**src/rtl/idex_hazard_reg.sv**
```systemverilog
// ID/EX pipeline register with load-use hazard detection.
// A load in EX whose destination feeds the ID instruction forces one bubble and freezes PC and IF/ID.
module idex_hazard_reg #(
  parameter int DATA_W = 16,
  parameter int INST_W = 16,
  parameter int CNT_W  = 16
) (
  input  logic              clk,
  input  logic              rst_n,
  input  logic              hold,
  input  logic              flush,
  input  logic [INST_W-1:0] inst_curr_IFID,
  input  logic [DATA_W-1:0] rdata1_id,
  input  logic [DATA_W-1:0] rdata2_id,
  input  logic [DATA_W-1:0] imm_id,
  input  logic [3:0]        alu_op_id,
  input  logic              alu_src_id,
  input  logic              rf_wen_id,
  input  logic              mem2reg_id,
  input  logic              dmem_wen_id,
  output logic [INST_W-1:0] inst_curr_IDEX,
  output logic [DATA_W-1:0] rdata1_idex,
  output logic [DATA_W-1:0] rdata2_idex,
  output logic [DATA_W-1:0] imm_idex,
  output logic [3:0]        alu_op_idex,
  output logic              alu_src_idex,
  output logic              rf_wen_idex,
  output logic              mem2reg_idex,
  output logic              dmem_wen_idex,
  output logic              valid_idex,
  output logic              pc_wen,
  output logic              ifid_wen,
  output logic [CNT_W-1:0]  stall_cnt
);

  typedef struct packed {
    logic [INST_W-1:0] inst;
    logic [DATA_W-1:0] rdata1;
    logic [DATA_W-1:0] rdata2;
    logic [DATA_W-1:0] imm;
    logic [3:0]        alu_op;
    logic              alu_src;
    logic              rf_wen;
    logic              mem2reg;
    logic              dmem_wen;
    logic              valid;
  } idex_t;

  // Bubble has rd=0 so downstream forwarding can never match it.
  localparam idex_t BUBBLE = '{
    inst: '0, rdata1: '0, rdata2: '0, imm: '0, alu_op: '0,
    alu_src: 1'b0, rf_wen: 1'b0, mem2reg: 1'b1, dmem_wen: 1'b1, valid: 1'b0
  };

  idex_t             idex_q, idex_d, idex_in;
  logic [CNT_W-1:0]  cnt_q, cnt_d;
  logic [3:0]        rd_ex;
  logic              lu;

  assign idex_in = '{
    inst: inst_curr_IFID, rdata1: rdata1_id, rdata2: rdata2_id, imm: imm_id,
    alu_op: alu_op_id, alu_src: alu_src_id, rf_wen: rf_wen_id,
    mem2reg: mem2reg_id, dmem_wen: dmem_wen_id, valid: 1'b1
  };

  assign rd_ex = idex_q.inst[11:8];
  assign lu = idex_q.rf_wen && !idex_q.mem2reg && idex_q.valid && (rd_ex != 4'd0) &&
              ((rd_ex == inst_curr_IFID[7:4]) || (rd_ex == inst_curr_IFID[3:0]) ||
               ((rd_ex == inst_curr_IFID[11:8]) && !dmem_wen_id));

  assign pc_wen   = !hold && !(lu && !flush);
  assign ifid_wen = pc_wen;

  always_comb begin
    // NOTE: defaulting every next-state to the current state first keeps this block latch-free.
    idex_d = idex_q;
    cnt_d  = cnt_q;
    if (!hold) begin
      if (flush) begin
        idex_d = BUBBLE;
      end else if (lu) begin
        idex_d = BUBBLE;
        if (cnt_q != '1) cnt_d = cnt_q + CNT_W'(1);
      end else begin
        idex_d = idex_in;
      end
    end
  end

  always_ff @(posedge clk) begin
    // NOTE: non-blocking assignments so every register samples pre-edge values.
    if (!rst_n) begin
      idex_q <= BUBBLE;
      cnt_q  <= '0;
    end else begin
      idex_q <= idex_d;
      cnt_q  <= cnt_d;
    end
  end

  assign inst_curr_IDEX = idex_q.inst;
  assign rdata1_idex    = idex_q.rdata1;
  assign rdata2_idex    = idex_q.rdata2;
  assign imm_idex       = idex_q.imm;
  assign alu_op_idex    = idex_q.alu_op;
  assign alu_src_idex   = idex_q.alu_src;
  assign rf_wen_idex    = idex_q.rf_wen;
  assign mem2reg_idex   = idex_q.mem2reg;
  assign dmem_wen_idex  = idex_q.dmem_wen;
  assign valid_idex     = idex_q.valid;
  assign stall_cnt      = cnt_q;

endmodule

```
**config.mk**
```make
export PLATFORM = asap7
export DESIGN_NAME = idex_hazard_reg
export DESIGN_NICKNAME = d
export VERILOG_FILES = /design/src/rtl/idex_hazard_reg.sv
export SDC_FILE = /design/constraint.sdc
export NUM_CORES = 1
export LEC_CHECK = 0
export ABC_AREA = 1
export BUFFER_PORTS_ARGS = -buffer_cell BUFx2_ASAP7_75t_R
export CORE_UTILIZATION = 49
export CORNER = TC
export CTS_CLUSTER_DIAMETER = 15
export DETAILED_ROUTE_END_ITERATION = 7
export PLACE_DENSITY_LB_ADDON = 0.2
export SLEW_MARGIN = 10
export SYNTH_ARGS = -nofsm -noshare
export SYNTH_HDL_FRONTEND = slang
export SYNTH_SLANG_ARGS = --single-unit
```
**constraint.sdc**
```tcl
# times in ps, capacitances in fF
create_clock -name clk -period 250 [get_ports clk]
set_clock_uncertainty 5 [all_clocks]
set_input_delay 25 -clock clk [delete_from_list [all_inputs] [get_ports clk]]
set_output_delay 25 -clock clk [all_outputs]
set_load 2 [all_outputs]
```
# Yosys cells after proc, flatten, opt, wreduce, memory -nomap -nowiden
# Index checks and enable logic that the tools add are counted.
# totals
regBits	89
inputBits	76
output_inout_bits	91
wordCells	36
# op_classes
n_addsub	1
n_eq_ne	4
n_mux	2
n_bitwise	2
n_reduce_logical	16
# op_table
operator	n
$mux 73	2
$add 16x1->16 const B	1
$ne 16x16->1 const B	1
$eq 4x4->1	3
$logic_and 1x1->1	7
$logic_not 1->1	5
$reduce_and 4->1	1
$reduce_bool 4->1	1
$logic_or 1x1->1	2
$not 1->1	2

# Longest topological paths before layout
# Gate-level depths: netlist (run 1).
# depth
ltp_word	8
depth_mapped	10
ltp_nobuf	9

# Worst setup path after synthesis (run 1)
# No wires, ideal clock.
# synth_path
path_kind	register to output
startpoint	register idex_q (netlist bit inst_curr_IDEX[9])
endpoint	output pc_wen
t_arrival_ps	260.0
slack_ps	-40.0
path_stages_with_launch	10
path_buffers	3
path_cell_list	DFFHQNx1 -> BUFx6f -> XOR2x2 -> NAND2x1 -> NOR3x1 -> OAI21x1 -> BUFx6f -> NOR2x2 -> NOR2x1 -> BUFx2
# synth_between
elab_chain_cells	7
elab_cells_between_ends	12
cone_classes	eq/ne (3); reduce/logical (9)
# synth_rtl
item	line_no	text
from (decl)	55	idex_t idex_q, idex_d, idex_in;
from (signal assigned)	96	idex_q <= idex_d;
$eq 4x4->1, on equally long branches	68, 69	
$logic_or 1x1->1 / $logic_and 1x1->1 (equally long branches)	68, 69	
$logic_or 1x1->1	68	((rd_ex == inst_curr_IFID[7:4]) || (rd_ex == inst_curr_IFID[3:0]) ||
$logic_and 1x1->1 *	67	assign lu = idex_q.rf_wen && !idex_q.mem2reg && idex_q.valid && (rd_ex != 4'd0) &&
$logic_and 1x1->1 *	71	assign pc_wen = !hold && !(lu && !flush);
$logic_not 1->1 *	71	
$logic_and 1x1->1 *	71	
to (decl)	31	output logic pc_wen,
# Mark *: on every way between the ends. The rest lies on a longest branch, timed or not.

# Worst setup path in the final report (run 1)
# layout_path
startpoint	register idex_q (netlist bit inst_curr_IDEX[11])
endpoint	output ifid_wen
# layout_between
elab_chain_cells	7
elab_cells_between_ends	12
cone_classes	eq/ne (3); reduce/logical (9)
# layout_rtl
item	line_no	text
$eq 4x4->1, on equally long branches	68, 69	
$logic_or 1x1->1 / $logic_and 1x1->1 (equally long branches)	68, 69	
$logic_or 1x1->1	68	
$logic_and 1x1->1 *	67	
$logic_and 1x1->1 *	71	
$logic_not 1->1 *	71	
$logic_and 1x1->1 *	71	
to (decl)	32	output logic ifid_wen,
# Marked as above.

==> summary.md, run 1 <==
| Metric | Value |
|---|---|
| I/O pin cnt | 167 |
| Layout net count | between 900 and 1k |
| Status | finished with violations |
| Vias in the first global route | between 6k and 7k |
| Most common cell in the synthesized netlist | INVx1 |
| Largest net degree at the start of global routing | 75 |
| Syn_area_per_cell | ~0.13 sq um |
| Htree depth | 3 |
| Clock insertion delay at the later pin of the skew report | about 65 ps |
| Hold Path Depth | 4 |
| Fin. max-slew vios | 0 |
| Diodes inserted | 0 |
| DR pass1 iterations | 6 |
| Post-Syn Nets | ~660 |
| Clock group share of total power | about a third |
| FF/Latch Area | 26.0 sq um |
| Failing checks | negative setup slack |
| Final GP Congestion | 0.562 |
| Worst-Margin Slew | ~240 ps |
| Worst IR Drop VDD | ~0.0033 V |
| Final Critical Period | 334 ps |
| PD cells | 8540 nW/um^2 |
| CTS sink cnt | 89 |
| Final setup vio count | 91 |
| Cell Rows | 46 |
| Final hold vios | 0 |
| Worst reg-to-reg path cell count | 14 |
| Max stage delay on crit path | around 60 ps |
| Hold Crit Start | inst_curr_IFID[4] |
| Crit path max-delay cell type | DFFHQNx1 |
| Share of Yosys cell area claimed by the top area cell type | 33.8% |
| Via count | just over 6k |
| Synthesis warning total | 1 |
| Max_cap viols | 0 |
| Avg WL per Cell | 1.75 um |
| Syn Inst Count | between 500 and 600 |
| Critical path startpoint | inst_curr_IDEX[11]$_SDFFE_PN0N_ |
| Hold slack final | around 3 ps |
| Fillers | approximately 720 |
| Multi-input gate area | 46.5 sq um |
| Synthesized flop and latch total | between 80 and 90 |
| Die H | 14.5 um |
| Fin crit share | 134% |
| Max-Slew Margin vs Limit | a little under a quarter |
| Worst Path Required | ~220 ps |
| Fraction of layout instances using a drive strength above 1 | between 40% and 50% |
| Async SR Flop Fraction | 0% |
| Detailed placement HPWL | around 1200 um |
| Int Pwr | roughly 700 uW |
| Combinational share of power | between 20% and 30% |
| Via/cell ratio | between 5 and 6 |
| Final ANT Viol Nets | 0 |
| Critical path peak fanout | 5 |
| RSZ-0062 raised after global routing | yes |
| Synth area leaders | DFFHQNx1 34%, NAND3x1 17%, AOI21x1 13% |
| Residual DRC | 0 |
| Hold Path Class | input pin to flop |
| Worst setup EP type | output port |
| Synth cell count leaders | 100 x INVx1, 93 x NAND2x1, 89 x DFFHQNx1 |
| Seq pwr share | about 46% |
| Root Buffer | BUFx4 |
| Critical path startpoint category | flop |
| PortBufs | approximately 170 |
| Crit Path Category | flop to output port |
| Sw power | 258 uW |
| Die area | ~210 sq um |
| Max frequency | 3.00 GHz |
| Final worst setup slack | -83.8 ps |
| TritonCTS clock tree | built |
| First-pass GRT wire length | just under 3000 um |
| Clk pin slew, worst setup/hold paths | between 20 and 30 ps |
| Clock Path Buffers | 2 |
| Crit path DAT | ~300 ps |
| Synth-to-Final Area Change | 45.8% |
| Worst R2R Start | inst_curr_IDEX[11]$_SDFFE_PN0N_ |
| Total track usage | between 10% and 20% |
| Predominant post-synthesis flop cell | DFFHQNx1 |
| Initial DRC Count | between 90 and 100 |
| Pwr Total | around 960 uW |
| Distinct cell type count after synthesis | 24 |
| Pre-CTS setup slack | -30.7 ps |
| Die width | 14.5 um |
| Effective utilization at floorplan | approximately half |
| Overflow after GRT | 0 |
| Synthesized area | just under 80 sq um |
| Sequential share of the synthesized area | approximately 34% |
| Cell taking the most area after synthesis | DFFHQNx1 |
| Placeable Area | 155 sq um |
| Final wirelength | approximately 1800 um |
| CP Cell Sequence | BUFx6f, XNOR2x1, NOR2x1, NAND2x1, NAND2x1, OAI21x1, BUFx6f, NOR2x2, NOR2x2, BUFx6f |
| CTS buffer count | 9 |
| Leak | around 110 nW |
| Net Sw Frac | approximately 27% |
| Crit-path most repeated cell | BUFx6f |
==> power by group through the flow <==
stage / clock network (mW) / logic [mW] / registers, mW
6_report: 0.305 / 0.214 / 0.438
2_1_floorplan: 0 / 0.110 / 0.456
5_1_grt: 0.324 / 0.222 / 0.439
3_5_place_dp: 0 / 0.164 / 0.456
4_1_cts: 0.310 / 0.209 / 0.438
3_3_place_gp: 0 / 0.163 / 0.456
==> layer usage <==
| layer | GRT usage (%) | routed length [um] | part of all wire (%) | vias up |
|---|---|---|---|---|
| M4 | 2.72 | 142 | 8.0 | 104 |
| M7 | 0 | 0 | 0 | - |
| M3 | 22.8 | 918 | 52 | 309 |
| M6 | 0 | 0 | 0 | 0 |
| M2 | 21.8 | 628 | 35 | 3215 |
| M1 | - | - | - | 2444 |
| M5 | 3.86 | 88 | 5.0 | 0 |
==> timing repair <==
| action | in CTS | in global routing |
|---|---|---|
| hold endpoints to repair | 71 | 3 |
| resized for setup | 47 | 13 |
| hold buffers | 132 | 3 |
| gates cloned | 3 | 0 |
| setup endpoints to repair | 91 | 91 |
| setup buffers | 13 | 5 |
| pin swaps | 21 | 8 |
==> path summary, 6_finish.rpt <==
check                                   end  slack (ps)
max                                ifid_wen         -84
min          inst_curr_IDEX[4]$_SDFFE_PN0N_           3
max reg2reg      stall_cnt[10]$_SDFFE_PN0P_         -73
min reg2reg      stall_cnt[15]$_SDFFE_PN0P_          54
==> through the flow <==
| stage | area (sq um) | TNS [ps] | cells | utilization, % |
|---|---|---|---|---|
| finish | 112 | -3932 | 1014 | 72.4 |
| global route | 112 | -5144 | 1014 | 72.4 |
| CTS | 111 | -3717 | 1011 | 71.8 |
| detailed placement | 93.9 | -2408 | 851 | 60.6 |
| global placement | 93.9 | -2055 | 851 | 60.6 |
| floorplan | 77.5 | -596 | 582 | - |
==> kinds of logic after synthesis <==
logic type                Yosys count  synth area share [%]
and+or+nand+nor                   219                  33.7
DFF                                89                  33.8
xor gates and xnor gates           24                  5.16
buffers and inverters             141                  11.1
AOI/OAI and AO/OA                 109                  16.3
==> flip-flops by register name, summed over array words and instances (netlist names) <==
signal	count
alu_op_idex	4
alu_src_idex	1
dmem_wen_idex	1
imm_idex	16
inst_curr_IDEX	16
mem2reg_idex	1
rdata1_idex	16
rdata2_idex	16
rf_wen_idex	1
stall_cnt	16
valid_idex	1
==> layout make-up <==
class                   count  area share, %
well taps                  92           2.39
inverters                 102           4.08
multi-input cells         352           41.5
repair buffers            365           27.0
flip-flops and latches     89           23.1
clock buffers              14           1.87
==> critical path: cells and delay by family (launching register included) <==
kind / cells / cell delay, ps
flops: 1 / 60
buf+inv: 3 / 74
compound gates: 1 / 15
xor+xnor: 1 / 22
simple gates: 5 / 65
==> cell usage in the layout, fill, tap and decap left out <==
| cell | netlist | final |
|---|---|---|
| INVx3 | 0 | 1 |
| XOR2x2 | 15 | 15 |
| INVx5 | 0 | 1 |
| OA21x2 | 5 | 5 |
| AND4x1 | 2 | 2 |
| OR3x1 | 2 | 2 |
| BUFx2 | 18 | 299 |
| AND2x2 | 4 | 4 |
| BUFx3 | 0 | 41 |
| NOR2x1 | 26 | 24 |
| NOR2x2 | 5 | 7 |
| INVx1 | 100 | 98 |
| NAND2x2 | 1 | 6 |
| AOI21x1 | 83 | 83 |
| NAND3x2 | 1 | 29 |
| AO21x1 | 4 | 4 |
| BUFx12f | 0 | 8 |
| BUFx6f | 9 | 17 |
| NAND2x1 | 93 | 88 |
| BUFx24 | 0 | 3 |
| XNOR2x2 | 1 | 1 |
| NOR3x1 | 2 | 2 |
| OAI21x1 | 17 | 17 |
| DFFHQNx1 | 89 | 89 |
| INVx2 | 2 | 2 |
| NAND3x1 | 83 | 55 |
| XNOR2x1 | 8 | 8 |
| BUFx4 | 0 | 9 |
| BUFx4f | 4 | 2 |
No activity file was read; power rests on OpenSTA's default activity.
==> inputs of run 2 (changes only) <==
--- a/config.mk
+++ b/config.mk
@@ -7,7 +7,7 @@
 export LEC_CHECK = 0
 export ABC_AREA = 1
 export BUFFER_PORTS_ARGS = -buffer_cell BUFx2_ASAP7_75t_R
-export CORE_UTILIZATION = 49
+export CORE_UTILIZATION = 54
 export CORNER = TC
 export CTS_CLUSTER_DIAMETER = 15
 export DETAILED_ROUTE_END_ITERATION = 7
==> constraint.sdc (replaced) <==
# times in ps, capacitances in fF
create_clock -name clk -period 320 [get_ports clk]
set_clock_uncertainty 5 [all_clocks]
set_input_delay 32 -clock clk [delete_from_list [all_inputs] [get_ports clk]]
set_output_delay 32 -clock clk [all_outputs]
set_load 2 [all_outputs]
==> run 2 against run 1 <==
  * The run still ends with negative setup slack unresolved
  * Sequential cell count did not move
  * Wire length fell by 8.5%
  * Combinational power fell by 35%
  * Power fell by 29%
  * Clock power fell by 37%
  * Die area fell by 8.0%
  * Sequential power fell by 21%
  * Non-clock buffer count fell by 88
  * Register-to-register slack improved by 84 ps
  * Hold slack improved by 1.3 ps
  * Cell count fell by 9.2%
  * Critical endpoint is now pc_wen
  * Largest cell class unchanged
==> summary.md, run 2 (same netlist as run 1, synthesis figures left out) <==
| Metric | Value |
|---|---|
| Detailed placement HPWL | ~1100 um |
| Crit path DAT | 310 ps |
| Crit Path Category | flop to output port |
| Diodes inserted | 0 |
| Largest net degree at the start of global routing | 75 |
| Final setup vio count | 2 |
| Placeable Area | roughly 140 sq um |
| Fin cells | 921 |
| Final ANT Viol Nets | 0 |
| Final GP Congestion | between 0.5 and 0.6 |
| Die area | 194 sq um |
| Clock Path Buffers | 2 |
| Residual DRC | 0 |
| Avg WL per Cell | about 1.8 um |
| Worst IR Drop VDD | between 0.003 and 0.004 V |
| Critical path peak fanout | 6 |
| Root Buffer | BUFx4 |
| DR pass1 iterations | 4 |
| Final Critical Period | roughly 350 ps |
| CP Cell Sequence | XOR2x2, NAND2x2, NOR3x1, OAI21x1, BUFx6f, NOR2x2, NOR2x1, BUFx3 |
| Effective utilization at floorplan | roughly 56% |
| Htree depth | 3 |
| Clock insertion delay at the later pin of the skew report | about 64 ps |
| Final wirelength | 1630 um |
| Crit path max-delay cell type | DFFHQNx2 |
| CTS sink cnt | 89 |
| Clock group share of total power | 28.5% |
| Fraction of layout instances using a drive strength above 1 | between 30% and 40% |
| Die width | between 10 and 15 um |
| Fin crit share | 108% |
| Seq pwr share | 50.8% |
| Failing checks | negative setup slack |
| Status | finished with violations |
| Combinational share of power | 20.7% |
| Setup TNS | -52.9 ps |
| Critical path startpoint category | flop |
| PortBufs | 166 |
| Worst Path Required | roughly 280 ps |
| Worst setup EP type | output port |
| Via count | approximately 5.7k |
| First-pass GRT wire length | 2590 um |
| Layout net count | 907 |
| Sw power | 190 uW |
| Max stage delay on crit path | approximately 81 ps |
| RSZ-0062 raised after global routing | yes |
| Int Pwr | between 400 and 500 uW |
| Vias in the first global route | between 5k and 6k |
| Cell Rows | between 40 and 50 |
| Die H | between 10 and 15 um |
| Overflow after GRT | 0 |
| Commonest non-fill, non-tap cell in the layout | BUFx2 |
| Clk pin slew, worst setup/hold paths | around 26 ps |
| TritonCTS clock tree | built |
| Via/cell ratio | around 6.2 |
| Max frequency | 2.88 GHz |
| Leak | 85.1 nW |
| Final worst setup slack | -27.0 ps |
| Placed cells | 807 |
| Fin. max-slew vios | 0 |
| Worst-Margin Slew | between 150 and 200 ps |
| PD cells | ~6900 nW/um^2 |
| Max_cap viols | 0 |
| Net Sw Frac | between 20% and 30% |
| CTS buffer count | 9 |
| I/O pin cnt | 167 |
| Hold slack final | about 4.3 ps |
| Most frequent cells in the layout | 252 x BUFx2, 99 x INVx1, 92 x NAND2x1, 85 x DFFHQNx1 |
| Final hold vios | 0 |
| Synth-to-Final Area Change | 27.6% |
| Initial DRC Count | about 110 |
| Total track usage | 10.2% |
| Max-Slew Margin vs Limit | between 40 and 50% |
| Hold Path Class | input pin to flop |
[run 2: cell count changes in the layout (fill, tap and decap cells not counted), moves of 8 or more]
| cell | change |
|---|---|
| BUFx3 | -20 |
| NAND3x1 | +28 |
| BUFx6f | -12 |
| NAND3x2 | -28 |
| BUFx2 | -47 |
| BUFx12f | -8 |
[run 2: layout make-up]
class,instances,area [sq um]
Sequential cell,89,26.0
Clock inverter,1,0.102
Multi-Input combinational cell,352,42.5
Fill cell,678,39.8
Inverter,102,4.52
Timing Repair Buffer,277,21.0
Tap cell,86,2.51
Clock buffer,14,1.50
[run 2: metal layers]
layer	share of wire, %	global-route usage (%)	routed length (um)	vias up
M7	0	0	0	-
M6	0	0	0	0
M5	5.5	4.47	89	0
M4	10	2.87	167	99
M3	47	19.6	768	326
M2	37	23.0	600	3005
M1	-	-	-	2294
[run 2: path summary, 6_finish.rpt]
path,start,end,slack [ps],depth (start not counted)
worst max register to register,inst_curr_IDEX[11]$_SDFFE_PN0N_,stall_cnt[5]$_SDFFE_PN0P_,10,11
worst min register to register,stall_cnt[8]$_SDFFE_PN0P_,stall_cnt[8]$_SDFFE_PN0P_,54,1
worst max-delay path,inst_curr_IDEX[11]$_SDFFE_PN0N_,pc_wen,-27,8
worst min-delay path,alu_op_id[1],alu_op_idex[1]$_SDFFE_PN0N_,4,4
[run 2: stage by stage]
step,area (sq um),power (mW),setup slack (ps),utilization (%)
after floorplan,76.9,0.441,23.0,-
after global placement,88.9,0.476,11.6,64.5
after detailed placement,88.9,0.477,8.77,64.5
after CTS,97.0,0.677,-30.2,70.3
after global routing,98.1,0.697,-41.6,71.1
final,98.1,0.677,-27.0,71.1
[run 2: power by group through the flow]
| stage | Sequential (mW) | Combinational (mW) | Clock (mW) |
|---|---|---|---|
| 3_3_place_gp | 0.358 | 0.119 | 0 |
| 4_1_cts | 0.344 | 0.137 | 0.196 |
| 2_1_floorplan | 0.356 | 0.0849 | 0 |
| 3_5_place_dp | 0.358 | 0.120 | 0 |
| 6_report | 0.344 | 0.140 | 0.193 |
| 5_1_grt | 0.344 | 0.147 | 0.206 |
[run 2: timing repair]
| action | CTS | global route |
|---|---|---|
| setup buffers | 9 | 3 |
| endpoints found under the setup margin | 2 | 22 |
| resized for setup | 7 | 2 |
| pin swaps | 4 | 7 |
| hold buffers | 76 | 11 |
| hold endpoints to repair | 77 | 11 |
[run 2: worst max-delay path: cells and delay by family, from the launching register on]
family,cells,cell delay [ps]
AND/OR/NAND/NOR,4,55
flip-flops,1,81
AO/OA/AOI/OAI,1,19
XOR/XNOR,1,41
buffers and inverters,2,48
